$ cat config.mk
export PLATFORM = asap7
export DESIGN_NAME = score_keeper
export DESIGN_NICKNAME = d
export VERILOG_FILES = /design/src/rtl/score_keeper.sv
export SDC_FILE = /design/constraint.sdc
export NUM_CORES = 1
export LEC_CHECK = 0
export ABC_AREA = 1
export BUFFER_PORTS_ARGS = -buffer_cell BUFx2_ASAP7_75t_R
export CORE_MARGIN = 1.2
export CORE_UTILIZATION = 35
export CORNER = BC
export DETAILED_ROUTE_END_ITERATION = 10
export SLEW_MARGIN = 25
export SYNTH_ARGS = -nofsm -noshare
export SYNTH_HDL_FRONTEND = slang
export SYNTH_SLANG_ARGS = --single-unit
export TNS_END_PERCENT = 10
$ cat constraint.sdc
# times in ps, capacitances in fF
create_clock -name clk -period 570 [get_ports clk]
set_clock_uncertainty 10 [all_clocks]
set_input_delay 57 -clock clk [delete_from_list [all_inputs] [get_ports clk]]
set_output_delay 57 -clock clk [all_outputs]
set_load 2 [all_outputs]
$ cat src/rtl/score_keeper.sv
// Frogger score accumulator: saturating awards, high score retention,
// new-high flag and extra-life pulses at fixed score spacing.
module score_keeper #(
  parameter int unsigned SCORE_W   = 16,
  parameter int unsigned LEVEL_W   = 4,
  parameter int unsigned TIME_W    = 6,
  parameter int unsigned TIME_MAX  = 60,
  parameter int unsigned LEVEL_PTS = 50,
  parameter int unsigned TIME_PTS  = 10,
  parameter int unsigned HOME_PTS  = 1000,
  parameter int unsigned STEP_PTS  = 10,
  parameter int unsigned LIFE_PTS  = 10000
) (
  input  logic               clk,
  input  logic               Reset,
  input  logic               new_game,
  input  logic               game_over,
  input  logic [LEVEL_W-1:0] level,
  input  logic [TIME_W-1:0]  tim,
  input  logic               all_home,
  input  logic               step,
  output logic [SCORE_W-1:0] score,
  output logic [SCORE_W-1:0] hi_score,
  output logic               new_hi,
  output logic               extra_life,
  output logic               playing
);

  localparam int unsigned IW = SCORE_W + LEVEL_W + TIME_W + 2;
  localparam int unsigned NW = SCORE_W + 1;

  localparam logic [IW-1:0] SAT =
    {{(IW-SCORE_W){1'b0}}, {SCORE_W{1'b1}}};
  localparam logic [NW-1:0] NL_INIT = NW'(LIFE_PTS);
  localparam logic [NW-1:0] NL_STOP = {1'b1, {SCORE_W{1'b0}}};
  localparam logic [TIME_W-1:0] TMAX = TIME_W'(TIME_MAX);

  typedef enum logic {
    S_PLAY = 1'b0,
    S_OVER = 1'b1
  } state_e;

  state_e             state_q, state_d;
  logic [SCORE_W-1:0] score_q, score_d;
  logic [SCORE_W-1:0] hi_q, hi_d;
  logic [LEVEL_W-1:0] prev_q, prev_d;
  logic [TIME_W-1:0]  min_q, min_d;
  logic               home_prev_q, home_prev_d;
  logic [NW-1:0]      next_life_q, next_life_d;
  logic               xl_q, xl_d;
  logic               new_hi_q, new_hi_d;

  logic               active;
  logic               lvl_up;
  logic [IW-1:0]      award;
  logic [IW-1:0]      sum;
  logic [IW-1:0]      nl_sum;

  always_comb begin
    state_d     = state_q;
    score_d     = score_q;
    hi_d        = hi_q;
    prev_d      = prev_q;
    min_d       = min_q;
    home_prev_d = home_prev_q;
    next_life_d = next_life_q;
    xl_d        = 1'b0;
    new_hi_d    = (state_q == S_PLAY) && (score_q > hi_q);

    active = (state_q == S_PLAY) && !new_game && !game_over;
    lvl_up = level > prev_q;

    award = '0;
    if (lvl_up) begin
      award = IW'(level) * IW'(LEVEL_PTS)
            + IW'(min_q) * IW'(TIME_PTS);
    end
    if (all_home && !home_prev_q) begin
      award = award + IW'(HOME_PTS);
    end
    if (step) begin
      award = award + IW'(STEP_PTS);
    end
    sum    = IW'(score_q) + award;
    nl_sum = IW'(next_life_q) + IW'(LIFE_PTS);

    unique case (state_q)
      S_PLAY: if (game_over && !new_game) state_d = S_OVER;
      S_OVER: if (new_game) state_d = S_PLAY;
      default: state_d = S_PLAY;
    endcase

    // leaving a game banks the score before it is cleared
    if ((state_q == S_PLAY) && (new_game || game_over)
        && (score_q > hi_q)) begin
      hi_d = score_q;
    end

    if (new_game) begin
      score_d     = '0;
      prev_d      = '0;
      min_d       = TMAX;
      home_prev_d = 1'b0;
      next_life_d = NL_INIT;
    end else if (active) begin
      score_d = (sum > SAT) ? SAT[SCORE_W-1:0]
                            : sum[SCORE_W-1:0];
      if (lvl_up) begin
        prev_d = level;
        min_d  = TMAX;
      end else begin
        if (level < prev_q) prev_d = level;
        if (tim < min_q) min_d = tim;
      end
      home_prev_d = all_home;
      // sentinel above max score stops further pulses
      if ((LIFE_PTS != 0) && ({1'b0, score_q} >= next_life_q)) begin
        xl_d        = 1'b1;
        next_life_d = (nl_sum > SAT) ? NL_STOP : nl_sum[NW-1:0];
      end
    end
  end

  always_ff @(posedge clk) begin
    if (Reset) begin
      state_q     <= S_PLAY;
      score_q     <= '0;
      hi_q        <= '0;
      prev_q      <= '0;
      min_q       <= TMAX;
      home_prev_q <= 1'b0;
      next_life_q <= NL_INIT;
      xl_q        <= 1'b0;
      new_hi_q    <= 1'b0;
    end else begin
      state_q     <= state_d;
      score_q     <= score_d;
      hi_q        <= hi_d;
      prev_q      <= prev_d;
      min_q       <= min_d;
      home_prev_q <= home_prev_d;
      next_life_q <= next_life_d;
      xl_q        <= xl_d;
      new_hi_q    <= new_hi_d;
    end
  end

  assign score      = score_q;
  assign hi_score   = hi_q;
  assign new_hi     = new_hi_q;
  assign extra_life = xl_q;
  assign playing    = (state_q == S_PLAY);

endmodule

==> results.md, run 1 <==
* Status: finished, final reports clean
* Synth Area per Inst at 0.116 um^2
* Hold-critical path depth at 2
* Adder-cell share of the synthesized area at 0.0402
* Chip height at 18.0 um
* Most common cell after layout, fill and taps aside: INVx1
* Worst setup EP type: register
* Rows at 57
* Largest family of logic cells by synthesized area: simple AND/OR/NAND/NOR gates
* GPL Wtd Cong at 0.535
* Detail Route Antenna Nets at 0
* Synth top area cells: DFFHQNx1 (20%), NOR2x1 (8.4%), NAND2x1 (8.2%)
* Clock tree sinks at 59
* Peak supply drop at 2990 uV
* Clock-pin slew on the worst setup and hold paths at 18 ps
* Yosys Warn Count at 1
* Core Region at 239 um^2
* Most frequent cells in the layout: INVx1 (118), NOR2x1 (80), NAND2x1 (77)
* Final Hold Viols at 0
* Drt first pass iters at 4
* Register area share after synthesis at 0.203
* First-pass GRT wire length at 2660 um
* Global route overflow at 0
* Pint at 0.477 mW
* Vias in the first global route at 5,485
* Switch share at 0.385
* Final Max Tran Viols at 0
* Syn Nets at 758
* Die X at 18.0 um
* Min cycle time layout at 548 ps
* WP data arrival at 573 ps
* CTS tree: done
* CP max FO at 4
* Root buffer cell: BUFx4
* Slowest-stage cell, CP: FAx1
* Worst-Skew Late Latency at 48 ps
* Hold Path Origin: Reset
* Initial DRC count at 96
* CP Launch Type: register
* CTS Buf Count at 9
* Max incr delay on CP at 49 ps
* Power Density at 8210 nW/um^2
* Syn Inst Count at 733
* DRT Wirelength at 1610 um
* Avg Vias per Cell at 6.38
* IO Count at 51
* Setup WS pre-CTS at -0.649 ps
* Slew @ Worst Pin at 191 ps
* H-tree levels at 3
* Xor/xnor share of the synthesized area at 0.119
* IO buf count at 50
* Reg-to-Reg Start: min_q[2]$_SDFFE_PP1P_
* Final Util at 0.397
* Fill cell count at 1,197
* Total number of vias at 5,830
* DR WL/cell at 1.77 um
* Simple-gate portion of the synthesized area at 0.291
* FF+latch area at 17.2 um^2
* Global-route usage over all layers at 0.0629
* Combinational Power Share at 0.517
* Hold buffer count at cts at 0
* Largest net degree at the start of global routing at 33
* Final Cycle Share at 0.961
* Reg2reg end: score[14]$_SDFFE_PP0P_
* Total Power at 0.776 mW
* Reg-to-reg slack, setup at 22 ps
* Sequential power share at 0.251
* Kind of critical path: reg -> reg
* Yosys cell types at 42
* Layout cell share with drive strength beyond 1 at 0.334
* MaxCap Viol Count at 0
* Diode count at 0
* Multi-input combinational cell area at 59.8 um^2
* Pleak at 64.0 nW
* Synth-to-Final Area Change at 11.6%
* Ys async rst share at 0
* Max Freq at 1.83 GHz
* DP HPWL at 1330 um
* Nets at 820
* Compound-Gate Fraction of Synth Area at 0.253
* Final setup fails at 0
* Max clock buf depth at 2
* Hold Path End: extra_life$_SDFF_PP0_
* Post-route DRC at 0
* Most used DFF post-synth: DFFHQNx1
* Max_slew headroom at 0.402
* R2R depth at 25
* Mapped Area at 84.8 um^2
* Die area at 323 um^2
* Clk pwr share at 0.231
* Final worst slack at 22.2 ps
* Initial Util at 0.355
* Synth Register Bits at 59
* Worst Path Required at 595 ps
* Critical path buffer and inverter count at 4
* Synth area leader: DFFHQNx1
* Sw Pwr at 0.299 mW
* Total negative slack at 0 ps
* Top cell type's share of synthesized area at 0.203
* Hold crit path type: in -> reg
* Family with the most delay on the worst path: adder cells
* RSZ-0062 raised after global routing: false
-- power by group through the flow --
stage / combinational (mW) / clock, mW / sequential, mW
floorplan: 0.349 / 0 / 0.197
global placement: 0.390 / 0 / 0.201
detailed placement: 0.391 / 0 / 0.201
CTS: 0.392 / 0.182 / 0.196
global route: 0.422 / 0.186 / 0.196
finish: 0.401 / 0.180 / 0.195
-- worst max-delay path by stage --
stage                                      from                      to  slack [ps]  depth (start not counted)
after global placement                 level[0]  score[12]$_SDFFE_PP0P_           7                         27
final                     min_q[2]$_SDFFE_PP1P_  score[14]$_SDFFE_PP0P_          22                         25
after floorplan                        level[0]  score[14]$_SDFFE_PP0P_         0.6                         27
after global routing      min_q[2]$_SDFFE_PP1P_  score[14]$_SDFFE_PP0P_         0.2                         25
after detailed placement               level[0]  score[12]$_SDFFE_PP0P_        -0.6                         27
after CTS                 min_q[2]$_SDFFE_PP1P_  score[14]$_SDFFE_PP0P_           2                         25
-- cells in the mapped netlist, types with 5 or more instances --
library cell  count
AND3x1           13
NOR2x2           10
AOI21x1          56
NOR2x1           81
NAND2x2          10
AO21x1           33
NAND2x1          79
XNOR2x1           5
XOR2x2           36
OAI21x1          41
OA21x2           18
INVx1           119
DFFHQNx1         59
OA211x2          32
MAJx2            12
BUFx2            17
XNOR2x2          18
AND2x2           21
FAx1              9
NAND3x1          12
-- sequential cells by signal (all words and copies together) (netlist names) --
name / cells
next_life_q: 13
hi_score: 16
min_q: 6
state_q: 1
home_prev_q: 1
new_hi: 1
score: 16
prev_q: 4
extra_life: 1
-- layout make-up --
type,instances,share of cell area
multi-input cells,523,0.632
flip-flops and latches,59,0.182
well taps,114,0.0351
inverters,124,0.0584
clock buffers,14,0.0242
clock inverters,2,0.00216
repair buffers,78,0.0663
-- worst reg2reg max path: stages (launching register included) --
cell      delay (ps)
DFFHQNx1          45
BUFx6f            18
NOR2x2            10
INVx2             11
NOR2x2            12
FAx1              49
FAx1              28
INVx1             14
FAx1              39
AND2x2            23
NOR2x2            11
NAND2x2           12
NOR2x2            14
XNOR2x2           30
NAND2x2           12
NOR2x1            11
INVx1             11
FAx1              41
XNOR2x2           34
AND2x4            17
NAND2x1           10
NOR2x1            11
NAND3x1           14
AOI21x1           17
AO21x1            22
AOI21x1            9
-- per-stage QoR --
| step | cell area, um^2 | hold slack (ps) | cells |
|---|---|---|---|
| 4_1_cts | 93.8 | 5.17 | 905 |
| 3_5_place_dp | 91.2 | 27.1 | 888 |
| 6_report | 94.6 | 7.28 | 914 |
| 3_3_place_gp | 91.2 | 26.5 | 888 |
| 5_1_grt | 94.6 | 4.04 | 914 |
| 2_1_floorplan | 85.0 | 25.4 | 733 |
-- logic make-up after synthesis --
group,count (synthesis)
AOI/OAI and AO/OA,191
xor gates and xnor gates,62
adders and majority gates,21
buffers and inverters,151
DFF,59
and+or+nand+nor,249
-- timing repair --
item,4_1_cts,5_1_grt
gates resized for setup,1,1
setup endpoints to repair,1,9
pin swaps,1,8
setup buffers,1,9
cloned,0,0
-- per-layer routing --
metal	vias to the layer above	GRT usage	wire length [um]
M1	2456	-	-
M2	3169	0.142	672
M3	171	0.132	827
M4	34	0.0186	82
M5	0	0.0119	32
M6	0	0	0
M7	-	0	0
No activity file was read; power rests on OpenSTA's default activity.
==> inputs of run 2 (changes only) <==
- clock period: 570 -> 597 ps (I/O delays scaled with it)
==> run 2 against run 1 <==
Net effect: utilization fell by 1.0 points; setup slack improved by 0.88 ps; count of clock-buffer cells in the layout fell by 4; register-to-register slack barely moved; maximum frequency fell by 4.5%; sequential power fell by 5%; sequential share of layout area rose by 0.46 points; first-iteration DRC count fell by 13%; total power fell by 13%; largest power group unchanged.
==> results.md, run 2 (same netlist as run 1, synthesis figures left out) <==
* Die X at 18.0 um
* CTS tree: done
* Kind of critical path: reg -> reg
* Reg-to-Reg Start: min_q[1]$_SDFFE_PP0P_
* Slowest-stage cell, CP: DFFHQNx1
* IO Count at 51
* CP Launch Type: register
* Pleak at 61.1 nW
* M3 WL at 812 um
* Clock tree sinks at 59
* Fill cell count at 1,238
* Highest routing layer actually used: M5
* Max Freq at 1.74 GHz
* Worst setup EP type: register
* H-tree levels at 3
* Global-route usage over all layers at 0.0620
* Final Max Tran Viols at 0
* Layout Cells excl Fill at 898
* Die area at 323 um^2
* Hold crit path type: in -> reg
* Root buffer cell: BUFx4
* Worst-Skew Late Latency at 48 ps
* Worst Path Required at 622 ps
* Peak supply drop at 2440 uV
* Slew @ Worst Pin at 194 ps
* Max incr delay on CP at 51 ps
* Layout cell share with drive strength beyond 1 at 0.314
* Nets at 804
* Sw Pwr at 0.285 mW
* Sequential power share at 0.275
* Status: finished, final reports clean
* Power Density at 7350 nW/um^2
* Clk pwr share at 0.183
* Vias in the first global route at 5,346
* Final Hold Viols at 0
* Total Power at 0.677 mW
* Synth-to-Final Area Change at 8.77%
* Clock-pin slew on the worst setup and hold paths at 19 ps
* CP max FO at 4
* M4 WL at 81 um
* Avg Vias per Cell at 6.36
* Chip height at 18.0 um
* DP HPWL at 1340 um
* Most frequent cells in the layout: INVx1 (119), NOR2x1 (81), NAND2x1 (79)
* Total number of vias at 5,713
* Hold-critical path depth at 2
* Global route overflow at 0
* Hold Path End: extra_life$_SDFF_PP0_
* MaxCap Viol Count at 0
* Multi-input combinational cell area at 59.5 um^2
* Drt first pass iters at 3
* Switch share at 0.420
* Min cycle time layout at 574 ps
* FF+latch area at 17.2 um^2
* Pint at 0.393 mW
* WP data arrival at 599 ps
* GPL Wtd Cong at 0.534
* Final setup fails at 0
* Largest net degree at the start of global routing at 33
* CTS Buf Count at 9
* DR WL/cell at 1.79 um
* First-pass GRT wire length at 2590 um
* Total negative slack at 0 ps
* M2 Routed Length at 676 um
* Reg2reg end: score[14]$_SDFFE_PP0P_
* Hold Path Origin: Reset
* RSZ-0062 raised after global routing: false
* Rows at 57
* DRT Wirelength at 1600 um
* Core Region at 239 um^2
* Detail Route Antenna Nets at 0
* Reg-to-reg slack, setup at 23 ps
* Final Cycle Share at 0.961
* Cell Count Post-Placement at 881
* Initial DRC count at 84
* R2R depth at 26
* IO buf count at 50
* Most common cell after layout, fill and taps aside: INVx1
* Initial Util at 0.355
* Max clock buf depth at 2
* Diode count at 0
* Post-route DRC at 0
* CP most frequent cell: NOR2x1
* Combinational Power Share at 0.542
* Max_slew headroom at 0.394
==> run 2: critical path, delay by kind of cell, from the launching register on <==
family,cells,cell delay (ps)
DFF,1,51
buffers and inverters,3,50
adders and majority gates,3,95
xor gates and xnor gates,3,93
AOI/OAI and AO/OA,4,64
and+or+nand+nor,13,194
==> run 2: through the flow <==
stage	setup slack (ps)	area, um^2	hold WS [ps]	util
6_report	23.0	92.2	10.9	0.387
5_1_grt	1.23	92.2	9.20	0.387
4_1_cts	17.3	92.1	9.68	0.386
3_5_place_dp	8.16	90.2	28.0	0.378
3_3_place_gp	14.2	90.2	27.6	0.378
2_1_floorplan	15.8	84.8	25.4	-
==> run 2: worst max path at each step <==
stage | start | endpoint | slack, ps | depth (start not counted)
after detailed placement | level[0] | score[12]$_SDFFE_PP0P_ | 8 | 27
final | min_q[1]$_SDFFE_PP0P_ | score[14]$_SDFFE_PP0P_ | 23 | 26
after CTS | min_q[2]$_SDFFE_PP1P_ | score[14]$_SDFFE_PP0P_ | 17 | 24
after global placement | level[0] | score[12]$_SDFFE_PP0P_ | 14 | 27
after global routing | min_q[2]$_SDFFE_PP1P_ | score[14]$_SDFFE_PP0P_ | 1 | 24
after floorplan | level[0] | score[14]$_SDFFE_PP0P_ | 16 | 27
==> run 2: power groups by stage <==
stage | Combinational [mW] | Clock, mW | Sequential (mW)
after global routing | 0.386 | 0.130 | 0.188
after detailed placement | 0.370 | 0 | 0.192
after global placement | 0.369 | 0 | 0.192
final | 0.367 | 0.124 | 0.186
after floorplan | 0.331 | 0 | 0.188
after CTS | 0.370 | 0.125 | 0.187
==> run 2: area by class of cell <==
cell class                 count  share of cell area
multi-input combinational    523               0.646
sequential                    59               0.187
inverter                     124              0.0598
timing repair buffer          62              0.0509
tap                          114              0.0360
clock buffer                  10              0.0125
clock inverter                 6             0.00838
==> run 2: timing repair <==
| item | in CTS | in global routing |
|---|---|---|
| setup endpoints to repair | 0 | 2 |
| hold buffers | 0 | 0 |
| resized for setup | 0 | 1 |
| setup buffers | 0 | 1 |
==> run 2: routing by layer <==
metal  global-route usage  vias to the layer above
M5                 0.0158                        0
M3                  0.131                      180
M2                  0.140                     3077
M4                 0.0125                       31
M6                      0                        0
M1                      -                     2425
M7                      0                        -
==> inputs of run 3 (changes only) <==
- CORE_ASPECT_RATIO: default -> 0.9
==> run 3 against run 2 <==
Net effect: sequential power hardly changed; combinational power hardly changed; critical path depth stayed put; critical path type unchanged; critical endpoint unchanged.
==> results.md, run 3 (same netlist as run 1, synthesis figures left out) <==
* Status: finished, final reports clean
* DRT Wirelength at 1640 um
* Avg Vias per Cell at 6.55
* Setup crit start: min_q[1]$_SDFFE_PP0P_
* H-tree levels at 3
* Final Cycle Share at 0.957
* Core Region at 239 um^2
* Fill cell count at 1,176
* Slew @ Worst Pin at 199 ps
* Max clock buf depth at 2
* Max_slew headroom at 0.379
* Most frequent cells in the layout: INVx1 (119), NOR2x1 (81), NAND2x1 (79)
* Die X at 18.8 um
* GPL Wtd Cong at 0.550
* Detail Route Antenna Nets at 0
* Drt first pass iters at 4
* Pleak at 62.5 nW
* Total Power at 0.749 mW
* Final Hold Viols at 0
* Layout cell share with drive strength beyond 1 at 0.315
* Reg-to-Reg Start: min_q[1]$_SDFFE_PP0P_
* Worst-Skew Late Latency at 48 ps
* Reg2reg end: score[14]$_SDFFE_PP0P_
* Hold buffer count at cts at 0
* Total number of vias at 5,852
* M4 WL at 110 um
* Vias in the first global route at 5,372
* Initial DRC count at 107
* DP HPWL at 1350 um
* FF+latch area at 17.2 um^2
* CP max FO at 4
* Power Density at 8040 nW/um^2
* Rows at 54
* Min cycle time layout at 571 ps
* M3 WL at 784 um
* Final setup fails at 0
* Largest net degree at the start of global routing at 33
* Diode count at 0
* Global-route usage over all layers at 0.0632
* Reg-to-reg slack, setup at 26 ps
* Total negative slack at 0 ps
* MaxCap Viol Count at 0
* Clock-pin slew on the worst setup and hold paths at 18 ps
* Max Freq at 1.75 GHz
* Die area at 323 um^2
* M2 Routed Length at 720 um
* Post-route DRC at 0
* IO buf count at 50
* Worst setup EP type: register
* DR WL/cell at 1.84 um
* First-pass GRT wire length at 2650 um
* Clock tree sinks at 59
* RSZ-0062 raised after global routing: false
* CTS tree: done
* Root buffer cell: BUFx4
* Hold crit path type: in -> reg
* CTS Buf Count at 9
* Peak supply drop at 4320 uV
* R2R depth at 26
* CP Launch Type: register
* Initial Util at 0.355
* Kind of critical path: reg -> reg
* Most common cell after layout, fill and taps aside: INVx1
* Worst setup endpoint: score[14]$_SDFFE_PP0P_
* Multi-input combinational cell area at 59.5 um^2
* Worst Path Required at 621 ps
* WP data arrival at 596 ps
* Synth-to-Final Area Change at 9.80%
* Final Max Tran Viols at 0
* Global route overflow at 0
* IO Count at 51
* Nets at 805
* Chip height at 17.2 um
[run 3: cell types whose count changed in the layout (fill, tap and decap cells not counted), sizes merged]
cell     previous run  this run
BUF                72        78
CKINVDC             1         0
INV               129       125
[run 3: layer usage]
layer,up-vias,track usage,share of wire
M3,188,0.123,0.48
M1,2430,-,-
M5,0,0.0129,0.017
M7,-,0,0
M4,34,0.0170,0.067
M2,3200,0.155,0.44
M6,0,0,0
[run 3: repair_timing]
action / CTS / global route
gates resized for setup: 0 / 1
setup endpoints to repair: 0 / 10
setup buffers: 0 / 3
[run 3: final cells by class]
type                    count  share of cell area
clock inverters             1             0.00125
inverters                 124              0.0592
repair buffers             63              0.0514
multi-input cells         523               0.640
well taps                 108              0.0338
clock buffers              15              0.0298
flip-flops and latches     59               0.185
[run 3: critical path, stage by stage, from the launching register on]
cell,delay [ps]
DFFHQNx1,51
BUFx3,24
XOR2x2,27
NAND2x1,14
AOI21x1,15
NOR2x1,12
NOR2x1,11
FAx1,18
INVx1,15
FAx1,35
AND2x2,23
NOR2x1,15
NAND2x2,19
NOR2x2,13
NAND2x1,17
XOR2x2,30
NOR2x1,12
INVx1,11
FAx1,41
XNOR2x2,35
AND2x2,21
NAND2x1,11
NOR2x1,11
NAND3x1,13
AOI21x1,17
AO21x1,23
AOI21x1,9
[run 3: through the flow]
| stage | utilization | area (um^2) | hold WS, ps | cells | setup slack, ps |
|---|---|---|---|---|---|
| global placement | 0.377 | 89.9 | 27.1 | 874 | 12.2 |
| global route | 0.390 | 93.1 | 7.04 | 893 | 1.03 |
| floorplan | - | 84.8 | 25.4 | 733 | 15.8 |
| CTS | 0.389 | 92.8 | 8.54 | 890 | 6.87 |
| finish | 0.390 | 93.1 | 10.6 | 893 | 25.5 |
| detailed placement | 0.377 | 89.9 | 26.9 | 874 | 7.99 |
[run 3: power by group]
group | switching, mW | leakage [nW] | internal, mW
Clock | 0.0652 | 2.65 | 0.129
Sequential | 0.0163 | 9.33 | 0.170
Combinational | 0.200 | 50.5 | 0.168
[run 3: worst min path at each step]
stage,startpoint,endpoint,slack [ps],cells after the start
after CTS,Reset,extra_life$_SDFF_PP0_,9,2
after floorplan,score[0]$_SDFFE_PP0P_,score[0]$_SDFFE_PP0P_,25,1
after global routing,Reset,extra_life$_SDFF_PP0_,7,2
after detailed placement,score[0]$_SDFFE_PP0P_,score[0]$_SDFFE_PP0P_,27,1
final,Reset,extra_life$_SDFF_PP0_,11,2
after global placement,score[0]$_SDFFE_PP0P_,score[0]$_SDFFE_PP0P_,27,1
